`config.mk`:
```
export PLATFORM = ihp-sg13g2
export DESIGN_NAME = serial_adder_flat
export DESIGN_NICKNAME = d
export VERILOG_FILES = /design/src/rtl/serial_adder_pkg.sv /design/src/rtl/serial_adder_if.sv /design/src/rtl/full_adder.sv /design/src/rtl/serial_adder.sv /design/src/flat_wrapper.sv
export SDC_FILE = /design/constraint.sdc
export NUM_CORES = 1
export LEC_CHECK = 0
export ABC_CLOCK_PERIOD_IN_PS = 1100
export BUFFER_PORTS_ARGS = -buffer_cell sg13g2_buf_2
export CAP_MARGIN = 20
export CORE_MARGIN = 24
export CORE_UTILIZATION = 55
export DETAILED_ROUTE_END_ITERATION = 8
export PLACE_DENSITY = 0.93
export SKIP_CTS_REPAIR_TIMING = 1
export SKIP_LAST_GASP = 1
export SYNTH_ARGS = -nofsm -noshare
export SYNTH_HDL_FRONTEND = slang
export SYNTH_SLANG_ARGS = --single-unit
```
`constraint.sdc`:
```
create_clock -name clk -period 1.1 [get_ports clk]
set_clock_uncertainty 0.15 [all_clocks]
set_input_delay 0.055 -clock clk [delete_from_list [all_inputs] [get_ports clk]]
set_output_delay 0.055 -clock clk [all_outputs]
set_load 0.1 [all_outputs]
```
`src/rtl/serial_adder_pkg.sv`:
```
// Shared types and helpers for the bit-serial adder.
// The counter increment is a ripple of half-adders so no '+' appears in the datapath.
package serial_adder_pkg;

  typedef enum logic [1:0] {IDLE, RUN, DONE} sa_state_e;

  localparam int unsigned SaMaxWidth = 32;
  localparam int unsigned SaMaxCntW  = $clog2(SaMaxWidth);

  function automatic logic [SaMaxCntW-1:0] sa_incr(input logic [SaMaxCntW-1:0] v);
    logic [SaMaxCntW-1:0] r;
    logic                 c;
    c = 1'b1;
    for (int i = 0; i < SaMaxCntW; i++) begin
      r[i] = v[i] ^ c;
      c    = c & v[i];
    end
    return r;
  endfunction

endpackage

```
`src/rtl/serial_adder_if.sv`:
```
// Operand and result valid/ready channels of the serial adder.
// master drives operands and consumes results; slave is the adder itself.
interface serial_adder_if #(
  parameter int unsigned WIDTH = 8
);
  logic             in_valid;
  logic             in_ready;
  logic [WIDTH-1:0] a;
  logic [WIDTH-1:0] b;
  logic             cin;
  logic             out_valid;
  logic             out_ready;
  logic [WIDTH-1:0] sum;
  logic             cout;

  modport master (
    output in_valid, a, b, cin, out_ready,
    input  in_ready, out_valid, sum, cout
  );

  modport slave (
    input  in_valid, a, b, cin, out_ready,
    output in_ready, out_valid, sum, cout
  );

endinterface

```
`src/rtl/full_adder.sv`:
```
// Single-bit full adder cell; the only arithmetic element of the serial adder.
module full_adder (
  input  logic a,
  input  logic b,
  input  logic cin,
  output logic sum,
  output logic carry
);

  logic half;

  assign half  = a ^ b;
  assign sum   = half ^ cin;
  assign carry = (a & b) | (cin & half);

endmodule

```
`src/rtl/serial_adder.sv`:
```
// Bit-serial WIDTH-bit adder: one full_adder cell, LSB first, result shifted in from the MSB.
// Accepts an operand word in IDLE, runs WIDTH cycles, then holds the result in DONE.
module serial_adder
  import serial_adder_pkg::*;
#(
  parameter int unsigned WIDTH = 8
) (
  input logic           clk,
  input logic           rst_n,
  serial_adder_if.slave bus
);

  localparam int unsigned CntW = $clog2(WIDTH);

  sa_state_e        state_q, state_d;
  logic [WIDTH-1:0] a_sr_q, a_sr_d;
  logic [WIDTH-1:0] b_sr_q, b_sr_d;
  logic [WIDTH-1:0] res_q, res_d;
  logic             carry_q, carry_d;
  logic             cout_q, cout_d;
  logic [CntW-1:0]  cnt_q, cnt_d;
  logic [CntW-1:0]  cnt_inc;
  logic             last_bit;
  logic             fa_sum;
  logic             fa_carry;

  full_adder u_full_adder (
    .a    (a_sr_q[0]),
    .b    (b_sr_q[0]),
    .cin  (carry_q),
    .sum  (fa_sum),
    .carry(fa_carry)
  );

  assign cnt_inc  = CntW'(sa_incr(SaMaxCntW'(cnt_q)));
  assign last_bit = (cnt_q == CntW'(WIDTH - 1));

  always_ff @(posedge clk or negedge rst_n) begin
    if (!rst_n) begin
      state_q <= IDLE;
    end else begin
      state_q <= state_d;
    end
  end

  always_comb begin
    state_d = state_q;
    unique case (state_q)
      IDLE:    if (bus.in_valid) state_d = RUN;
      RUN:     if (last_bit) state_d = DONE;
      DONE:    if (bus.out_ready) state_d = IDLE;
      default: state_d = IDLE;
    endcase
  end

  always_comb begin
    bus.in_ready  = (state_q == IDLE);
    bus.out_valid = (state_q == DONE);
  end

  assign bus.sum  = res_q;
  assign bus.cout = cout_q;

  always_comb begin
    a_sr_d  = a_sr_q;
    b_sr_d  = b_sr_q;
    res_d   = res_q;
    carry_d = carry_q;
    cout_d  = cout_q;
    cnt_d   = cnt_q;
    unique case (state_q)
      IDLE: begin
        if (bus.in_valid) begin
          a_sr_d  = bus.a;
          b_sr_d  = bus.b;
          carry_d = bus.cin;
          cnt_d   = '0;
        end
      end
      RUN: begin
        a_sr_d  = a_sr_q >> 1;
        b_sr_d  = b_sr_q >> 1;
        res_d   = {fa_sum, res_q[WIDTH-1:1]};
        carry_d = fa_carry;
        cnt_d   = cnt_inc;
        if (last_bit) cout_d = fa_carry;
      end
      default: ;
    endcase
  end

  always_ff @(posedge clk or negedge rst_n) begin
    if (!rst_n) begin
      a_sr_q  <= '0;
      b_sr_q  <= '0;
      res_q   <= '0;
      carry_q <= 1'b0;
      cout_q  <= 1'b0;
      cnt_q   <= '0;
    end else begin
      a_sr_q  <= a_sr_d;
      b_sr_q  <= b_sr_d;
      res_q   <= res_d;
      carry_q <= carry_d;
      cout_q  <= cout_d;
      cnt_q   <= cnt_d;
    end
  end

endmodule

```
`src/flat_wrapper.sv`:
```
// flat-port wrapper written by rule: the top's interface ports become plain ports
module serial_adder_flat import serial_adder_pkg::*;
#(
  parameter int unsigned WIDTH = 8
)
  (clk, rst_n, bus_in_valid, bus_a, bus_b, bus_cin, bus_out_ready, bus_in_ready, bus_out_valid, bus_sum, bus_cout);
  serial_adder_if #(.WIDTH(WIDTH)) bus_i ();
  input logic clk;
  input logic rst_n;
  input wire logic [$bits(bus_i.in_valid)-1:0] bus_in_valid;
  input wire logic [$bits(bus_i.a)-1:0] bus_a;
  input wire logic [$bits(bus_i.b)-1:0] bus_b;
  input wire logic [$bits(bus_i.cin)-1:0] bus_cin;
  input wire logic [$bits(bus_i.out_ready)-1:0] bus_out_ready;
  output wire logic [$bits(bus_i.in_ready)-1:0] bus_in_ready;
  output wire logic [$bits(bus_i.out_valid)-1:0] bus_out_valid;
  output wire logic [$bits(bus_i.sum)-1:0] bus_sum;
  output wire logic [$bits(bus_i.cout)-1:0] bus_cout;
  assign bus_i.in_valid = bus_in_valid;
  assign bus_i.a = bus_a;
  assign bus_i.b = bus_b;
  assign bus_i.cin = bus_cin;
  assign bus_i.out_ready = bus_out_ready;
  assign bus_in_ready = bus_i.in_ready;
  assign bus_out_valid = bus_i.out_valid;
  assign bus_sum = bus_i.sum;
  assign bus_cout = bus_i.cout;
  serial_adder #(.WIDTH(WIDTH)) u_core (.clk(clk), .rst_n(rst_n), .bus(bus_i));
endmodule
```
==> impl_metrics.toml, run 1 <==
[critical_path]
critPathMaxStageDelay_ns = 0.28
crit_arrival_ns = 1.06
reg2reg_slack_ns = -0.007
crit_path_cell_trace = "nand2b_2, buf_1, or3_1, mux2_1"
required_ns = 1.05
r2r_start = "u_core.state_q[0]"
crit_type = "register to register"
crit_path_end_kind = "register"
reg2reg_to = "u_core.bus.cout"
reg2reg_depth = 4
worstPathMaxFanout = 6
cpMaxStageDelayCell = "dfrbpq_1"
start_kind = "register"

[logic_synthesis]
avgSynthCellArea_um2 = 23.18
syn_inst = 119
ys_types = 21
synth-main-ff-cell = "dfrbpq_1"
ys_seq_elements = 31
synth_warnings = 1
ys_seq_area_frac = 0.5507
syn-num-nets = 140
synth_area_mm2 = 0.002758

[clock_network]
path_clk_slew_ns = 0.04
cts_root_buf = "buf_4"
clkSinkCount = 31
cts_max_level = 3
insertion_delay_ns = 0.22
cts.path.max_buffers = 2
cts_tree = "built"
cts_buffers = 9

[timing]
fin_crit_ns = 1.107
setup_viol = 2
fin_ws_ns = -0.006692
fin_crit_sh = 1.006
rsz0062_at_grt = "yes"
worstMarginPinSlew_ns = 0.2351
max_freq_ghz = 0.9036
relSlewSlack = 0.9062
drv_fanout = 0
finalHoldViolCount = 0
maxSlewViolCount = 0

[power]
power.density_mw_per_mm2 = 1469
power_frac_clock = 0.122
p_sw_uw = 1677
p_int_uw = 3567
power_frac_comb = 0.400
swShare = 0.3198
power_uw = 5244
power_frac_seq = 0.478
p_leak_uw = 0.1117
ir_drop_v = 0.005917

[placed_design]
hpwl_um = 3625
io_buffer_count = 31
placed_area_mm2 = 0.003012
gp_congestion = 0.5128

[die]
taps = 0
dieArea_mm2 = 0.01412
dieHeight_um = 118.8
start_util = 0.5745
ios = 32
core_area_mm2 = 0.004801
row_count = 18
die_x_um = 118.8

[routing]
routedWlPerCell_um = 29.17
dr.pass1.iters = 4
drt_iter0_drc = 98
vias = 1148
ant_nets = 0
drc = 0
vias_per_cell = 5.857
drt_wl_total_um = 5717

[status]
status = "finished, violations left"
violations = "negative setup slack"

[grt]
track_usage = 0.05093
grt_overflow = 0
grt_max_degree = 9
antenna_found_initial = 0
grt_pass1_vias = 1112
grt_pass1_wl_um = 7437

[cells_and_area]
seq_area_mm2 = 0.001520
final_layout_size_suffix_gt1_frac = 0.2500
post-route-util = 0.7434
fillerInstances = 173
final_cell_area_mm2 = 0.003569
synthToLayoutAreaGrowth_pct = 29.41
nets = 212
multi_input_area_mm2 = 0.001061
diodes = 0

[min_path]
min_path_type = "register to register"
hold_end = "u_core.bus.sum[7]"
hp-start = "u_core.bus.sum[7]"
holdPathStages = 2

[run]
maxCapViolCount = 0
[layout make-up]
class | count | share of cell area
Inverter | 6 | 0.009151
Clock inverter | 1 | 0.001525
Multi-Input combinational cell | 76 | 0.2974
Clock buffer | 15 | 0.04881
Sequential cell | 31 | 0.4260
Timing Repair Buffer | 67 | 0.2171
[worst max path at each step]
stage                      start  slack (ns)               end  cells after the start
2_1_floorplan  u_core.state_q[1]        0.02      bus_in_ready                      2
3_3_place_gp   u_core.state_q[0]        0.09  u_core.b_sr_q[4]                      4
3_5_place_dp   u_core.state_q[0]        0.04  u_core.b_sr_q[6]                      4
4_1_cts        u_core.state_q[1]       -0.11     bus_out_valid                      3
5_1_grt        u_core.state_q[0]       -0.03  u_core.b_sr_q[6]                      4
6_report       u_core.state_q[0]      -0.007   u_core.bus.cout                      4
[synth_stat cells, drive strengths merged, types with 2 or more instances]
master | n | area share
nand2b | 3 | 0.012
a21oi | 3 | 0.0099
a22oi | 2 | 0.0079
inv | 6 | 0.012
or2 | 2 | 0.0066
nand2 | 5 | 0.013
o21ai | 10 | 0.033
nor2 | 3 | 0.0092
nor2b | 4 | 0.013
mux2 | 38 | 0.25
dfrbpq | 31 | 0.55
buf | 6 | 0.054
xnor2 | 2 | 0.011
[registers in the layout, summed over array words and instances, names as in the netlist]
| signal | flops |
|---|---|
| u_core.bus.cout | 1 |
| u_core.b_sr_q | 8 |
| u_core.bus.sum | 8 |
| u_core.cnt_q | 3 |
| u_core.a_sr_q | 8 |
| u_core.carry_q | 1 |
| u_core.state_q | 2 |
[worst max-delay path, delay by kind of cell (launching register included)]
| kind | cells | cell delay (ns) |
|---|---|---|
| and+or+nand+nor | 2 | 0.31 |
| DFF | 1 | 0.28 |
| muxes | 1 | 0.14 |
| buffers and inverters | 1 | 0.11 |
[power by group through the flow]
stage	Clock [uW]	Combinational, uW	Sequential [uW]
6_report	641	2100	2500
3_3_place_gp	0	1930	2490
4_1_cts	649	2000	2500
3_5_place_dp	0	1990	2510
2_1_floorplan	0	1260	2990
5_1_grt	701	2230	2560
[layout by cell type (no fill, tap or decap), drive strengths merged]
master / count
inv: 7
a22oi: 2
or2: 2
nor2b: 4
dfrbpq: 31
a221oi: 1
dlygate4sd3: 20
buf: 62
a21oi: 3
nand2: 5
nor2: 3
nand4: 1
a21o: 1
xnor2: 2
o21ai: 10
mux2: 38
or3: 1
nand2b: 3
[per-stage QoR]
step                      setup slack (ns)  std cells  hold WS, ns  setup TNS (ns)
after floorplan                    0.01663        119     0.002008               0
after global routing              -0.03480        196       0.1837         -0.2484
after global placement             0.08994        156       0.1180               0
final                            -0.006692        196       0.1618       -0.007158
after CTS                          -0.1090        172      -0.1062         -0.1090
after detailed placement           0.04032        156       0.1128               0
[metal layers]
| layer | wire, um | vias to the layer above | GRT usage |
|---|---|---|---|
| Metal1 | - | 588 | - |
| Metal2 | 3330 | 519 | 0.1334 |
| Metal3 | 2169 | 38 | 0.07708 |
| Metal4 | 197 | 3 | 0 |
| Metal5 | 20 | - | 0 |
[cell families after synthesis]
| family | share of synthesized area |
|---|---|
| multiplexers | 0.2500 |
| buffers and inverters | 0.06579 |
| XOR/XNOR | 0.01053 |
| flip-flops | 0.5507 |
| AO/OA/AOI/OAI | 0.06050 |
| AND/OR/NAND/NOR | 0.06250 |
(Power assumes the default switching activity.)
==> run 2, diff against run 1 <==
REMOVE_ABC_BUFFERS = 1   (was unset)
==> run 2 against run 1 <==
Compared with the run above: the run ends with negative hold slack unresolved; flip-flop and latch count stayed put; sequential power is essentially flat; clock power fell by 14%; fmax increased by 3.7%; first-iteration DRC count is 37% lower; global-route usage down 0.39 points; worst hold slack got worse by 0.17 ns; sequential share of layout area increased by 0.43 points.
==> impl_metrics.toml, run 2 (synthesis results as in run 1) <==
[status]
status = "finished, violations left"
violations = "negative hold slack"

[routing]
ant_nets = 0
vias = 1126
vias_per_cell = 5.895
wl_metal3_um = 2004
drt_wl_total_um = 5038
dr.pass1.iters = 4
drt_iter0_drc = 62
routedWlPerCell_um = 26.38
drc = 0
metal4_length_um = 203
top_layer = "Metal4"
drt-metal2-wl_um = 2830

[clock_network]
cts_tree = "built"
cts_buffers = 9
insertion_delay_ns = 0.21
cts_root_buf = "buf_4"
path_clk_slew_ns = 0.04
clkSinkCount = 31
cts_max_level = 3
cts.path.max_buffers = 2

[die]
core_area_mm2 = 0.004801
die_x_um = 118.8
dieArea_mm2 = 0.01412
ios = 32
taps = 0
start_util = 0.5745
row_count = 18
dieHeight_um = 118.8

[critical_path]
crit_family = "buffers and inverters"
crit_type = "register to output port"
crit_arrival_ns = 0.86
reg2reg_depth = 4
cpMaxStageDelayCell = "dfrbpq_1"
crit_path_end_kind = "output port"
start_kind = "register"
required_ns = 0.89
critPathMaxStageDelay_ns = 0.19
cp-startpoint = "u_core.state_q[1]"
crit_path_cell_trace = "buf_4, buf_8, nor2b_2, buf_8"
r2r_start = "u_core.state_q[1]"
reg2reg_slack_ns = 0.05
timing.critical_path.mode_cell = "buf_8"
reg2reg_to = "u_core.a_sr_q[2]"
worstPathMaxFanout = 8
worst-path-stages = 4
cp-endpoint = "bus_out_valid"
worst-path-buf-inv = 3

[power]
ir_drop_v = 0.01074
p_leak_uw = 0.1100
power_uw = 5109
power.density_mw_per_mm2 = 1448

[timing]
max_freq_ghz = 0.9373
fin_crit_sh = 0.9699
whs_ns = -0.004464
rsz0062_at_grt = "yes"
maxSlewViolCount = 0
fin_tns_setup_ns = 0
setup_viol = 0
fin_crit_ns = 1.067
relSlewSlack = 0.9124
finalHoldViolCount = 3
drv_fanout = 0
worstMarginPinSlew_ns = 0.2196

[cells_and_area]
finalNonFillerCells = 191
multi_input_area_mm2 = 0.001061
fillerInstances = 196
seq_area_mm2 = 0.001519
final_layout_size_suffix_gt1_frac = 0.2513
synthToLayoutAreaGrowth_pct = 27.96
diodes = 0
layout_common_cells = "mux2_1 (38), buf_2 (32), dfrbpq_1 (31), dlygate4sd3_1 (19), buf_1 (13)"
final_common_cell = "mux2_1"
nets = 213

[placed_design]
dp_cells = 159
io_buffer_count = 31
hpwl_um = 3603
gp_congestion = 0.5108

[grt]
antenna_found_initial = 0
grt_pass1_vias = 1090
grt_overflow = 0
grt_pass1_wl_um = 6940
grt_max_degree = 9
track_usage = 0.04700

[min_path]
holdPathStages = 4
min_path_type = "input port to register"

[run]
maxCapViolCount = 0
==> run 2: changes by cell type in the layout (fill, tap and decap cells not counted), sizes merged <==
cell	previous run	this run
buf	62	58
dlygate4sd3	20	19
==> run 2: worst min-delay path by stage <==
| stage | to | slack [ns] | startpoint |
|---|---|---|---|
| after global routing | u_core.cnt_q[2] | -0.009 | bus_in_valid |
| after CTS | u_core.state_q[1] | -0.13 | bus_out_ready |
| final | u_core.cnt_q[2] | -0.004 | bus_in_valid |
| after detailed placement | u_core.state_q[1] | 0.1 | bus_out_ready |
| after global placement | u_core.state_q[1] | 0.10 | bus_out_ready |
| after floorplan | u_core.a_sr_q[0] | 0.002 | rst_n |
==> run 2: layer usage <==
metal	up-vias	track usage
Metal5	-	0
Metal4	0	0
Metal3	26	0.07198
Metal2	511	0.1220
Metal1	589	-
==> run 2: layout make-up <==
type / instances / area share
clock buffers: 9 / 0.03702
inverters: 6 / 0.009254
multi-input cells: 76 / 0.3008
clock inverters: 1 / 0.001542
repair buffers: 68 / 0.2211
flip-flops and latches: 31 / 0.4303
==> run 2: where the power goes <==
group / switching (uW) / internal, uW
clock network: 250 / 301
logic: 1120 / 954
registers: 231 / 2250
==> run 2: stage by stage <==
stage | utilization | instance area [um2] | setup slack [ns]
detailed placement | 0.6259 | 3005 | 0.004721
global placement | 0.6259 | 3005 | 0.07962
floorplan | - | 2609 | -0.3470
finish | 0.7351 | 3529 | 0.03309
CTS | 0.6542 | 3141 | -0.2399
global route | 0.7351 | 3529 | -0.02327
==> run 2: worst min-delay path: stages <==
cell and delay [ns]:
buf_2 0.07, nor2_2 0.05, o21ai_1 0.09, o21ai_1 0.04
